## src/rtl/divide_issue_ctrl.sv

```systemverilog
`default_nettype none
// ============================================================================
//  Module   : divide_issue_ctrl
//  Purpose  : Issue/return controller for the iterative 64-bit EXU divider.
//             Launches one divider run per RV64M divide-class op, selects the
//             quotient or remainder, sign-extends W results and presents the
//             result on a valid/ready port to writeback. Handles flush,
//             including draining a divider run that cannot be aborted.
//  Options  : DIV_RESULT_REUSE_EN - one-entry result store; a request whose
//             operands/mode match the stored run is answered without the divider.
//  Revision : 1.0 - initial release
// ============================================================================
module divide_issue_ctrl #(
    parameter int XLEN = 64,
    parameter int RDW  = 5
) (
    input  logic            clk,
    input  logic            rst,
    input  logic            flush,
    // request from execute
    input  logic            req_valid,
    output logic            req_ready,
    input  logic [2:0]      req_funct3,
    input  logic            req_word,
    input  logic [XLEN-1:0] req_rs1,
    input  logic [XLEN-1:0] req_rs2,
    input  logic [RDW-1:0]  req_rd,
    // divider interface
    output logic            div_valid,
    output logic            div_sign,
    output logic            div_word,
    output logic [XLEN-1:0] div_x,
    output logic [XLEN-1:0] div_y,
    input  logic            div_data_ok,
    input  logic [XLEN-1:0] div_data,
    input  logic [XLEN-1:0] rem_data,
    // response to writeback
    output logic            rsp_valid,
    input  logic            rsp_ready,
    output logic [XLEN-1:0] rsp_data,
    output logic [RDW-1:0]  rsp_rd,
    output logic            busy
);

    localparam logic [2:0] S_IDLE  = 3'd0;
    localparam logic [2:0] S_ISSUE = 3'd1;
    localparam logic [2:0] S_WAIT  = 3'd2;
    localparam logic [2:0] S_RESP  = 3'd3;
    localparam logic [2:0] S_DRAIN = 3'd4;

    logic [2:0]      state_q, state_d;
    logic            rem_sel_q, rem_sel_d;
    logic            sign_q, sign_d;
    logic            word_q, word_d;
    logic [XLEN-1:0] x_q, x_d;
    logic [XLEN-1:0] y_q, y_d;
    logic [RDW-1:0]  rd_q, rd_d;
    logic [XLEN-1:0] data_q, data_d;

    logic            w_accept;
    logic            w_hit;
    logic [XLEN-1:0] w_hit_data;
    logic            w_unused_f3;

    // funct3[2] only distinguishes MUL from DIV upstream; it carries no meaning here.
    assign w_unused_f3 = req_funct3[2];

    // W results are always sign-extended from bit 31, unsigned forms included.
    function automatic logic [XLEN-1:0] ext_res(input logic [XLEN-1:0] r, input logic w);
        ext_res = w ? {{(XLEN-32){r[31]}}, r[31:0]} : r;
    endfunction

    // Accepting is only possible in IDLE; flush and reset both close the door.
    assign req_ready = (state_q == S_IDLE) && !flush && !rst;
    assign w_accept  = req_valid && req_ready;

`ifdef DIV_RESULT_REUSE_EN
    logic            ent_v_q;
    logic [XLEN-1:0] ent_x_q, ent_y_q, ent_quot_q, ent_rem_q;
    logic            ent_sign_q, ent_word_q;
    logic            w_store;

    // Every divider completion in WAIT is a trustworthy result; DRAIN never stores.
    assign w_store = (state_q == S_WAIT) && div_data_ok;

    assign w_hit = ent_v_q && (ent_x_q == req_rs1) && (ent_y_q == req_rs2) &&
                   (ent_sign_q == !req_funct3[0]) && (ent_word_q == req_word);
    assign w_hit_data = ext_res(req_funct3[1] ? ent_rem_q : ent_quot_q, req_word);

    // Result store: refreshed on each completed run, invalidated only by reset.
    always_ff @(posedge clk or posedge rst) begin
        if (rst) begin
            ent_v_q    <= 1'b0;
            ent_x_q    <= '0;
            ent_y_q    <= '0;
            ent_quot_q <= '0;
            ent_rem_q  <= '0;
            ent_sign_q <= 1'b0;
            ent_word_q <= 1'b0;
        end else if (w_store) begin
            ent_v_q    <= 1'b1;
            ent_x_q    <= x_q;
            ent_y_q    <= y_q;
            ent_quot_q <= div_data;
            ent_rem_q  <= rem_data;
            ent_sign_q <= sign_q;
            ent_word_q <= word_q;
        end
    end
`else
    assign w_hit      = 1'b0;
    assign w_hit_data = '0;
`endif

    // Next-state logic for the issue/return FSM and the operand/result registers.
    always_comb begin
        state_d   = state_q;
        rem_sel_d = rem_sel_q;
        sign_d    = sign_q;
        word_d    = word_q;
        x_d       = x_q;
        y_d       = y_q;
        rd_d      = rd_q;
        data_d    = data_q;
        case (state_q)
            S_IDLE: begin
                if (w_accept) begin
                    rem_sel_d = req_funct3[1];
                    sign_d    = !req_funct3[0];
                    word_d    = req_word;
                    x_d       = req_rs1;
                    y_d       = req_rs2;
                    rd_d      = req_rd;
                    if (w_hit) begin
                        data_d  = w_hit_data;
                        state_d = S_RESP;
                    end else begin
                        state_d = S_ISSUE;
                    end
                end
            end
            S_ISSUE: begin
                // A flush here suppresses the start pulse, so nothing is left running.
                state_d = S_IDLE;
                if (!flush) begin
                    state_d = S_WAIT;
                end
            end
            S_WAIT: begin
                if (div_data_ok) begin
                    // Completion coincident with flush leaves nothing to drain.
                    data_d  = ext_res(rem_sel_q ? rem_data : div_data, word_q);
                    state_d = flush ? S_IDLE : S_RESP;
                end else if (flush) begin
                    state_d = S_DRAIN;
                end
            end
            S_RESP: begin
                if (flush || rsp_ready) begin
                    state_d = S_IDLE;
                end
            end
            S_DRAIN: begin
                if (div_data_ok) begin
                    state_d = S_IDLE;
                end
            end
            default: state_d = S_IDLE;
        endcase
    end

    // State and datapath registers, asynchronously cleared.
    always_ff @(posedge clk or posedge rst) begin
        if (rst) begin
            state_q   <= S_IDLE;
            rem_sel_q <= 1'b0;
            sign_q    <= 1'b0;
            word_q    <= 1'b0;
            x_q       <= '0;
            y_q       <= '0;
            rd_q      <= '0;
            data_q    <= '0;
        end else begin
            state_q   <= state_d;
            rem_sel_q <= rem_sel_d;
            sign_q    <= sign_d;
            word_q    <= word_d;
            x_q       <= x_d;
            y_q       <= y_d;
            rd_q      <= rd_d;
            data_q    <= data_d;
        end
    end

    assign div_valid = (state_q == S_ISSUE) && !flush;
    assign div_sign  = sign_q;
    assign div_word  = word_q;
    assign div_x     = x_q;
    assign div_y     = y_q;
    assign rsp_valid = (state_q == S_RESP);
    assign rsp_data  = data_q;
    assign rsp_rd    = rd_q;
    assign busy      = (state_q != S_IDLE);

endmodule
`default_nettype wire

```

## config.mk

```make
export PLATFORM = asap7
export DESIGN_NAME = divide_issue_ctrl
export DESIGN_NICKNAME = d
export VERILOG_FILES = /design/src/rtl/divide_issue_ctrl.sv
export SDC_FILE = /design/constraint.sdc
export NUM_CORES = 1
export LEC_CHECK = 0
export ABC_AREA = 1
export BUFFER_PORTS_ARGS = -buffer_cell BUFx2_ASAP7_75t_R
export CAP_MARGIN = 15
export CELL_PAD_IN_SITES_DETAIL_PLACEMENT = 2
export CELL_PAD_IN_SITES_GLOBAL_PLACEMENT = 2
export CORE_MARGIN = 2
export CORE_UTILIZATION = 31
export CORNER = TC
export CTS_BUF_LIST = BUFx4_ASAP7_75t_R BUFx8_ASAP7_75t_R
export DETAILED_ROUTE_END_ITERATION = 12
export GPL_TIMING_DRIVEN = 0
export HOLD_SLACK_MARGIN = 12.0
export PLACE_DENSITY_LB_ADDON = 0.15
export SKIP_CTS_REPAIR_TIMING = 1
export SLEW_MARGIN = 10
export SYNTH_ARGS = -nofsm -noshare
export SYNTH_HDL_FRONTEND = slang
export SYNTH_SLANG_ARGS = --single-unit
export TNS_END_PERCENT = 5
```

## constraint.sdc

```tcl
# times in ps, capacitances in fF
create_clock -name clk -period 900 [get_ports clk]
set_input_delay 270 -clock clk [delete_from_list [all_inputs] [get_ports clk]]
set_output_delay 270 -clock clk [all_outputs]
set_load 0.5 [all_outputs]
```

==> results_dict.tcl, run 1 <==
set metrics [dict create \
    cp_slowest_stage_delay_ps 27 \
    gr-usage-all-layers 0.0920 \
    syn_to_final_growth_pct 40.1 \
    clock_skew_ps 5.60 \
    seqPwrFrac 0.364 \
    die_h_um 25.5 \
    postSynth.asyncResetShare 1.00 \
    cap_viol_max_count 0 \
    start_util 0.313 \
    cts_buffer_depth 3 \
    root_buffer "BUFx8" \
    path_class "in -> out" \
    drv_slew 0 \
    die_w_um 25.5 \
    synth-seq-cells 203 \
    hold_viol_final 0 \
    clockPowerShare 0.175 \
    max-vdd-ir-drop_mv 2.68 \
    dp_hpwl_mm 4.16 \
    synth_cell_type_count 21 \
    period_share 0.703 \
    synth_top_area_cell "DFFASRHQNx1" \
    clk_pin_slew_ps 15 \
    synth_area_leaders "DFFASRHQNx1, AO21x1, NOR2x1" \
    critPathArrivalTime_ps 362 \
    syn_inst 1006 \
    synth_compound_area_frac 0.212 \
    totalWireLength_mm 5.14 \
    num_vias 11745 \
    cts_sinks 203 \
    crit_slowest_cell "AND2x2" \
    via_per_inst 6.20 \
    drive_gt1_frac 0.401 \
    path_buf_inv 2 \
    synthSimpleGateAreaFrac 0.141 \
    path_delay_family "simple AND/OR/NAND/NOR gates" \
    p_leak_nw 138 \
    power_frac_comb 0.461 \
    nNetsFinal 1984 \
    period_minus_slack_ps 632 \
    ys.flop_type "DFFASRHQNx1" \
    critPathRequiredTime_ps 630 \
    crit_path_cell_trace "BUFx3, NOR2x1, AND2x2, BUFx2" \
    final_util 0.439 \
    first_pass_iters 4 \
    grt_pass1_wl_mm 7.38 \
    htreeDepth 1 \
    synth_comb_area_leader "compound AO/OA/AOI/OAI gates" \
    synth_common_cells "INVx1, DFFASRHQNx1, AO21x1, NOR2x1, AND2x2" \
    detail-route-antenna-nets 0 \
    fin_ws_ps 268 \
    coreArea_um2 457 \
    insertion_delay_ps 84 \
    drt_iter0_drc 174 \
    die_area_um2 650 \
    rsz0062_at_grt "no" \
    cts_inserted_buffers 28 \
    endpoint_kind "output pin" \
    setup_viol 0 \
    placed_cells 1841 \
    post-place-ws_ps 266 \
    p_switching_mw 0.510 \
    synth_top_area_share 0.537 \
    drc 0 \
    avgSynthCellArea_um2 0.142 \
    synth-seq-area-share 0.537 \
    status "finished, final reports clean" \
    cts_tree "built" \
    fmax_mhz 1580 \
    critPathLaunchType "input port" \
    grt_max_degree 48 \
    hp-class "reg -> reg" \
    synth_area_um2 143 \
    synth-xor-area-share 0 \
    num_rows 79 \
    avgRoutedWirePerCell_um 2.72 \
    worst_pin_slew_ps 93.9 \
    synth.most_common_cell "INVx1" \
    grt_pass1_vias 11917 \
    ios 474 \
    synth-adder-area-share 0 \
    swShare 0.340 \
    relSlewSlack 0.707 \
    ys_warn_count 1 \
    powerDensity_nw_per_um2 7480 \
    place.port_buffers 471 \
    grt-ovfl-total 0 \
    globalplace.congestion 0.563 \
    path_max_fanout 6 \
    p_int_mw 0.990 \
    diodes 0 \
    fillers 3064 \
    layoutNonFillerInstCount 1893 \
]
==> worst paths after layout <==
check,startpoint,end,slack (ps),cells past startpoint
max,flush,req_ready,268,4
min,rsp_data[51],rsp_data[51],58,1
max reg2reg,state_q[0],rsp_data[49],601,7
min reg2reg,rsp_data[51],rsp_data[51],58,1
max in group asynchronous,rst,div_y[40],568,4
min in group asynchronous,rst,div_y[4],205,2
==> layout make-up <==
| type | instances | area, µm² | share of cell area |
|---|---|---|---|
| Multi-Input combinational cell | 529 | 50.5 | 0.252 |
| Tap cell | 158 | 4.61 | 0.0230 |
| Clock buffer | 49 | 7.63 | 0.0380 |
| Tie cell | 203 | 8.88 | 0.0443 |
| Buffer | 62 | 6.43 | 0.0320 |
| Clock inverter | 3 | 0.219 | 0.00109 |
| Inverter | 211 | 9.30 | 0.0464 |
| Timing Repair Buffer | 475 | 36.1 | 0.180 |
| Sequential cell | 203 | 77.0 | 0.384 |
==> per-stage QoR <==
step	hold WS [ps]	setup TNS, ps	area [µm²]	power (mW)
floorplan	56.4	0	152	0.998
global placement	57.8	-27081	191	1.25
detailed placement	58.1	0	193	1.25
CTS	58.4	0	201	1.52
global route	58.8	0	201	1.57
finish	58.1	0	201	1.50
==> routing by layer <==
metal / global-route usage / vias to the layer above / wire length, µm
M1: - / 4318 / -
M2: 0.174 / 6316 / 1690
M3: 0.161 / 772 / 2080
M4: 0.0650 / 339 / 769
M5: 0.0610 / 0 / 608
M6: 0 / 0 / 0
M7: 0 / - / 0
==> power by group through the flow <==
stage,Combinational [mW],Clock [mW],Sequential (mW)
after floorplan,0.456,0,0.542
after global placement,0.693,0,0.552
after detailed placement,0.702,0,0.551
after CTS,0.706,0.268,0.547
after global routing,0.740,0.277,0.554
final,0.692,0.262,0.546
==> sequential cells by signal, indices dropped and copies added (netlist names) <==
signal / count
div_x: 64
div_word: 1
div_y: 64
rsp_rd: 5
state_q: 3
div_sign: 1
rsp_data: 64
rem_sel_q: 1
==> kinds of logic after synthesis <==
group                  after synthesis
AO/OA/AOI/OAI                      306
buffers and inverters              273
AND/OR/NAND/NOR                    223
flip-flops                         203
other                                1
==> placed cells by master (no fill, tap or decap) <==
cell type / instances
INVx1: 209
AOI22x1: 32
INVx4: 2
BUFx24: 4
OAI21x1: 37
NAND2x2: 3
AO21x1: 200
AND2x2: 65
BUFx3: 4
INVx2: 1
OA21x2: 33
DFFASRHQNx1: 203
NAND2x1: 8
BUFx4f: 12
BUFx2: 502
BUFx12f: 2
TIEHIx1: 203
NAND3x1: 3
INVx3: 2
NOR2x1: 139
NOR3x1: 2
BUFx4: 13
BUFx6f: 13
AOI21x1: 4
NOR2x2: 3
BUFx8: 36
Note: power is estimated with default switching activity, not from simulation.
==> inputs of run 2 (changes only) <==
--- a/config.mk
+++ b/config.mk
@@ -11,7 +11,7 @@
 export CELL_PAD_IN_SITES_DETAIL_PLACEMENT = 2
 export CELL_PAD_IN_SITES_GLOBAL_PLACEMENT = 2
 export CORE_MARGIN = 2
-export CORE_UTILIZATION = 31
+export CORE_UTILIZATION = 28
 export CORNER = TC
 export CTS_BUF_LIST = BUFx4_ASAP7_75t_R BUFx8_ASAP7_75t_R
 export DETAILED_ROUTE_END_ITERATION = 12
==> constraint.sdc (replaced) <==
# times in ps, capacitances in fF
create_clock -name clk -period 570 [get_ports clk]
set_input_delay 171 -clock clk [delete_from_list [all_inputs] [get_ports clk]]
set_output_delay 171 -clock clk [all_outputs]
set_load 0.5 [all_outputs]
==> run 2 against run 1 <==
Effect of this change:
- flip-flop and latch count unchanged
- hold slack got worse by 0.28 ps
- final cell count fell by 0.11%
- power increased by 55%
- critical endpoint is now div_valid
==> results_dict.tcl, run 2 (synthesis gave the netlist of run 1 again) <==
set metrics [dict create \
    status "finished, final reports clean" \
    r2r-start "state_q[0]" \
    path_max_fanout 3 \
    cp_slowest_stage_delay_ps 74 \
    die_w_um 26.6 \
    grt_pass1_wl_mm 7.44 \
    dp_hpwl_mm 4.22 \
    path_delay_family "flip-flops" \
    cts_inserted_buffers 28 \
    p_leak_nw 135 \
    grt-ovfl-total 0 \
    totalWireLength_mm 5.23 \
    total_power_mw 2.32 \
    place.port_buffers 471 \
    post-place-ws_ps 130 \
    worst_pin_slew_ps 143 \
    start_util 0.284 \
    htreeDepth 1 \
    fin_ws_ps 123 \
    diodes 0 \
    critPathRequiredTime_ps 399 \
    setup_tns_ps 0 \
    syn_to_final_growth_pct 38.8 \
    r2r-end "rsp_data[39]" \
    clock_skew_ps 5.61 \
    cap_viol_max_count 0 \
    cts_buffer_depth 3 \
    num_vias 11676 \
    endpoint_kind "output pin" \
    period_minus_slack_ps 447 \
    cts_sinks 203 \
    drc 0 \
    rsz0062_at_grt "no" \
    cts_tree "built" \
    drive_gt1_frac 0.397 \
    critPathArrivalTime_ps 276 \
    insertion_delay_ps 84 \
    crit_path_cell_trace "INVx1, NOR2x1, NAND2x1, NOR2x1, BUFx2" \
    grt_max_degree 83 \
    reg2reg_slack_ps 268 \
    drv_slew 0 \
    critPathLaunchType "flip-flop" \
    num_rows 83 \
    avgRoutedWirePerCell_um 2.77 \
    clk_pin_slew_ps 14 \
    drt_iter0_drc 240 \
    die_area_um2 708 \
    ios 474 \
    hold_end "rsp_data[46]" \
    via_per_inst 6.17 \
    detail-route-antenna-nets 0 \
    path_common_cell "NOR2x1" \
    coreArea_um2 505 \
    first_pass_iters 5 \
    final_common_cell "BUFx2" \
    period_share 0.784 \
    final_cell_mix "BUFx2, INVx1, DFFASRHQNx1, TIEHIx1, AO21x1" \
    nNetsFinal 1982 \
    setup_viol 0 \
    max-vdd-ir-drop_mv 3.23 \
    fmax_mhz 2240 \
    min_from "rsp_data[46]" \
    path_class "reg -> out" \
    root_buffer "BUFx8" \
    hp-class "reg -> reg" \
    relSlewSlack 0.553 \
    powerDensity_nw_per_um2 11700 \
    crit_slowest_cell "DFFASRHQNx1" \
    whs_path_depth 1 \
    die_h_um 26.6 \
    hold_viol_final 0 \
    r2r_cells 7 \
    grt_pass1_vias 11789 \
    globalplace.congestion 0.559 \
    gr-usage-all-layers 0.0858 \
    path_buf_inv 2 \
]
==> run 2: changes by cell type in the layout (fill, tap and decap cells not counted) <==
cell | before | now
INVx2 | 1 | 2
BUFx4 | 13 | 10
BUFx24 | 4 | 2
BUFx8 | 36 | 31
INVx4 | 2 | 1
INVx3 | 2 | 1
INVx8 | 0 | 1
==> run 2: power by group <==
group,internal (mW),switching [mW],leakage [nW],total (mW)
logic,0.587,0.505,90.7,1.09
clock network,0.215,0.155,8.80,0.370
registers,0.720,0.139,35.5,0.860
total,1.52,0.799,135,2.32
==> run 2: worst max-delay path by stage <==
| stage | from | to | cells after the start |
|---|---|---|---|
| after floorplan | rst | div_sign | 1 |
| after global placement | rst | rsp_data[18] | 2 |
| after detailed placement | rst | req_ready | 4 |
| after CTS | state_q[2] | div_valid | 5 |
| after global routing | state_q[2] | div_valid | 5 |
| final | state_q[2] | div_valid | 5 |
==> run 2: metal layers <==
metal  routed length [µm]  part of all wire  track usage
M3                   2020              0.39        0.143
M5                    748              0.14       0.0704
M2                   1770              0.34        0.163
M7                      0                 0            0
M4                    691              0.13       0.0549
M6                      0                 0            0
==> run 2: layout make-up <==
type | instances | area, µm²
flip-flops and latches | 203 | 77.0
inverters | 211 | 9.36
fillers | 3231 | 306
tie cells | 203 | 8.88
well taps | 166 | 4.84
repair buffers | 473 | 35.2
plain buffers | 62 | 6.43
clock buffers | 41 | 6.44
clock inverters | 3 | 0.204
multi-input cells | 529 | 50.5
==> run 2: worst reg2reg max path: stages (launching register included) <==
cell and delay [ps]:
DFFASRHQNx1 80, NAND2x2 34, NOR2x2 21, NAND2x2 19
BUFx3 33, AOI21x1 32, BUFx6f 37, AOI22x1 22
==> run 2: metrics by stage <==
stage	util	std cells	instance area, µm²	hold WS [ps]
after floorplan	-	1208	152	56.4
after global placement	0.379	1845	191	57.9
after detailed placement	0.381	1847	192	58.1
after CTS	0.394	1891	199	58.3
after global routing	0.394	1891	199	59.8
final	0.394	1891	199	57.9
==> inputs of run 3 (changes only) <==
==> constraint.sdc (replaced) <==
# times in ps, capacitances in fF
create_clock -name clk -period 376 [get_ports clk]
set_input_delay 112.8 -clock clk [delete_from_list [all_inputs] [get_ports clk]]
set_output_delay 112.8 -clock clk [all_outputs]
set_load 0.5 [all_outputs]
==> run 3 against run 2 <==
Effect of this change:
- flip-flop and latch count unchanged
- non-clock buffer count is 9 higher
- core utilization up 0.42 points
- worst setup slack got worse by 110 ps
- hold slack worse by 10 ps
- combinational power increased by 54%
- register-to-register slack got worse by 200 ps
- clock power rose by 69%
- final cell count grew 0.79%
- largest power group unchanged
==> results_dict.tcl, run 3 (synthesis gave the netlist of run 1 again) <==
set metrics [dict create \
    final_util 0.398 \
    syn_to_final_growth_pct 40.3 \
    die_area_um2 708 \
    insertion_delay_ps 84 \
    r2r-start "state_q[2]" \
    die_w_um 26.6 \
    final_cell_mix "BUFx2, INVx1, DFFASRHQNx1, TIEHIx1, AO21x1" \
    cp_slowest_stage_delay_ps 76 \
    whs_ps 47.4 \
    diodes 0 \
    grt_pass1_wl_mm 7.43 \
    post-place-ws_ps 50.1 \
    fillers 3290 \
    path_max_fanout 3 \
    dp_hpwl_mm 4.22 \
    period_share 0.968 \
    powerDensity_nw_per_um2 18000 \
    crit_slowest_cell "DFFASRHQNx1" \
    layoutNonFillerInstCount 1906 \
    ios 474 \
    num_vias 11694 \
    cts_inserted_buffers 28 \
    coreArea_um2 505 \
    cts_tree "built" \
    cap_viol_max_count 0 \
    start_util 0.284 \
    grt-ovfl-total 0 \
    hold_end "div_x[35]" \
    reg2reg_slack_ps 72 \
    htreeDepth 1 \
    whs_path_depth 2 \
    via_per_inst 6.14 \
    avgRoutedWirePerCell_um 2.74 \
    drc 0 \
    path_class "reg -> out" \
    crit_path_cell_trace "INVx2, NOR2x2, NAND2x2, NOR2x1, BUFx3" \
    critPathArrivalTime_ps 251 \
    detail-route-antenna-nets 0 \
    setup_tns_ps 0 \
    drive_gt1_frac 0.404 \
    path_delay_family "flip-flops" \
    hold_viol_final 0 \
    drt_iter0_drc 141 \
    nNetsFinal 1991 \
    cts_sinks 203 \
    hp-class "in -> reg" \
    drv_slew 0 \
    globalplace.congestion 0.558 \
    cts_buffer_depth 3 \
    fmax_mhz 2750 \
    p_leak_nw 138 \
    max-vdd-ir-drop_mv 5.48 \
    relSlewSlack 0.649 \
    root_buffer "BUFx8" \
    status "finished, final reports clean" \
    critPathRequiredTime_ps 263 \
    worst_pin_slew_ps 112 \
    gr-usage-all-layers 0.0856 \
    final_common_cell "BUFx2" \
    period_minus_slack_ps 364 \
    endpoint_kind "output pin" \
    fin_ws_ps 12.2 \
    clk_pin_slew_ps 16 \
    die_h_um 26.6 \
    clock_skew_ps 5.24 \
    r2r-end "rsp_data[45]" \
    first_pass_iters 4 \
    path_buf_inv 2 \
    placed_cells 1847 \
    min_from "req_rs1[35]" \
    critPathLaunchType "flip-flop" \
    grt_pass1_vias 11748 \
    num_rows 83 \
    totalWireLength_mm 5.22 \
    grt_max_degree 88 \
    setup_viol 0 \
    r2r_cells 8 \
    place.port_buffers 471 \
]
[run 3: metal layers]
metal	global-route usage	wire, µm	vias to the layer above
M1	-	-	4330
M2	0.161	1750	6284
M3	0.146	2040	713
M4	0.0555	701	367
M5	0.0679	731	0
M6	0	0	0
M7	0	0	-
[run 3: how the worst max path moves through the flow]
stage,end,from,cells past startpoint
after floorplan,div_sign,flush,8
after global placement,rsp_data[18],rst,2
after detailed placement,req_ready,rst,4
after CTS,div_valid,state_q[2],5
after global routing,div_valid,state_q[2],5
final,div_valid,state_q[2],5
[run 3: per-stage QoR]
stage	total power, mW	instance area [µm²]
final	3.61	201
after detailed placement	3.00	192
after CTS	3.64	200
after floorplan	2.38	152
after global routing	3.79	201
after global placement	2.98	191
[run 3: area by class of cell]
| type | instances | area, µm² | area share |
|---|---|---|---|
| sequential | 203 | 77.0 | 0.383 |
| multi-input combinational | 529 | 50.7 | 0.252 |
| timing repair buffer | 482 | 36.0 | 0.179 |
| inverter | 211 | 9.37 | 0.0466 |
| tie | 203 | 8.88 | 0.0442 |
| clock buffer | 47 | 7.57 | 0.0376 |
| buffer | 62 | 6.43 | 0.0320 |
| tap | 166 | 4.84 | 0.0241 |
| clock inverter | 3 | 0.219 | 0.00109 |
[run 3: power breakdown]
group / switching [mW] / internal (mW)
logic: 0.770 / 0.910
clock network: 0.244 / 0.384
registers: 0.211 / 1.09
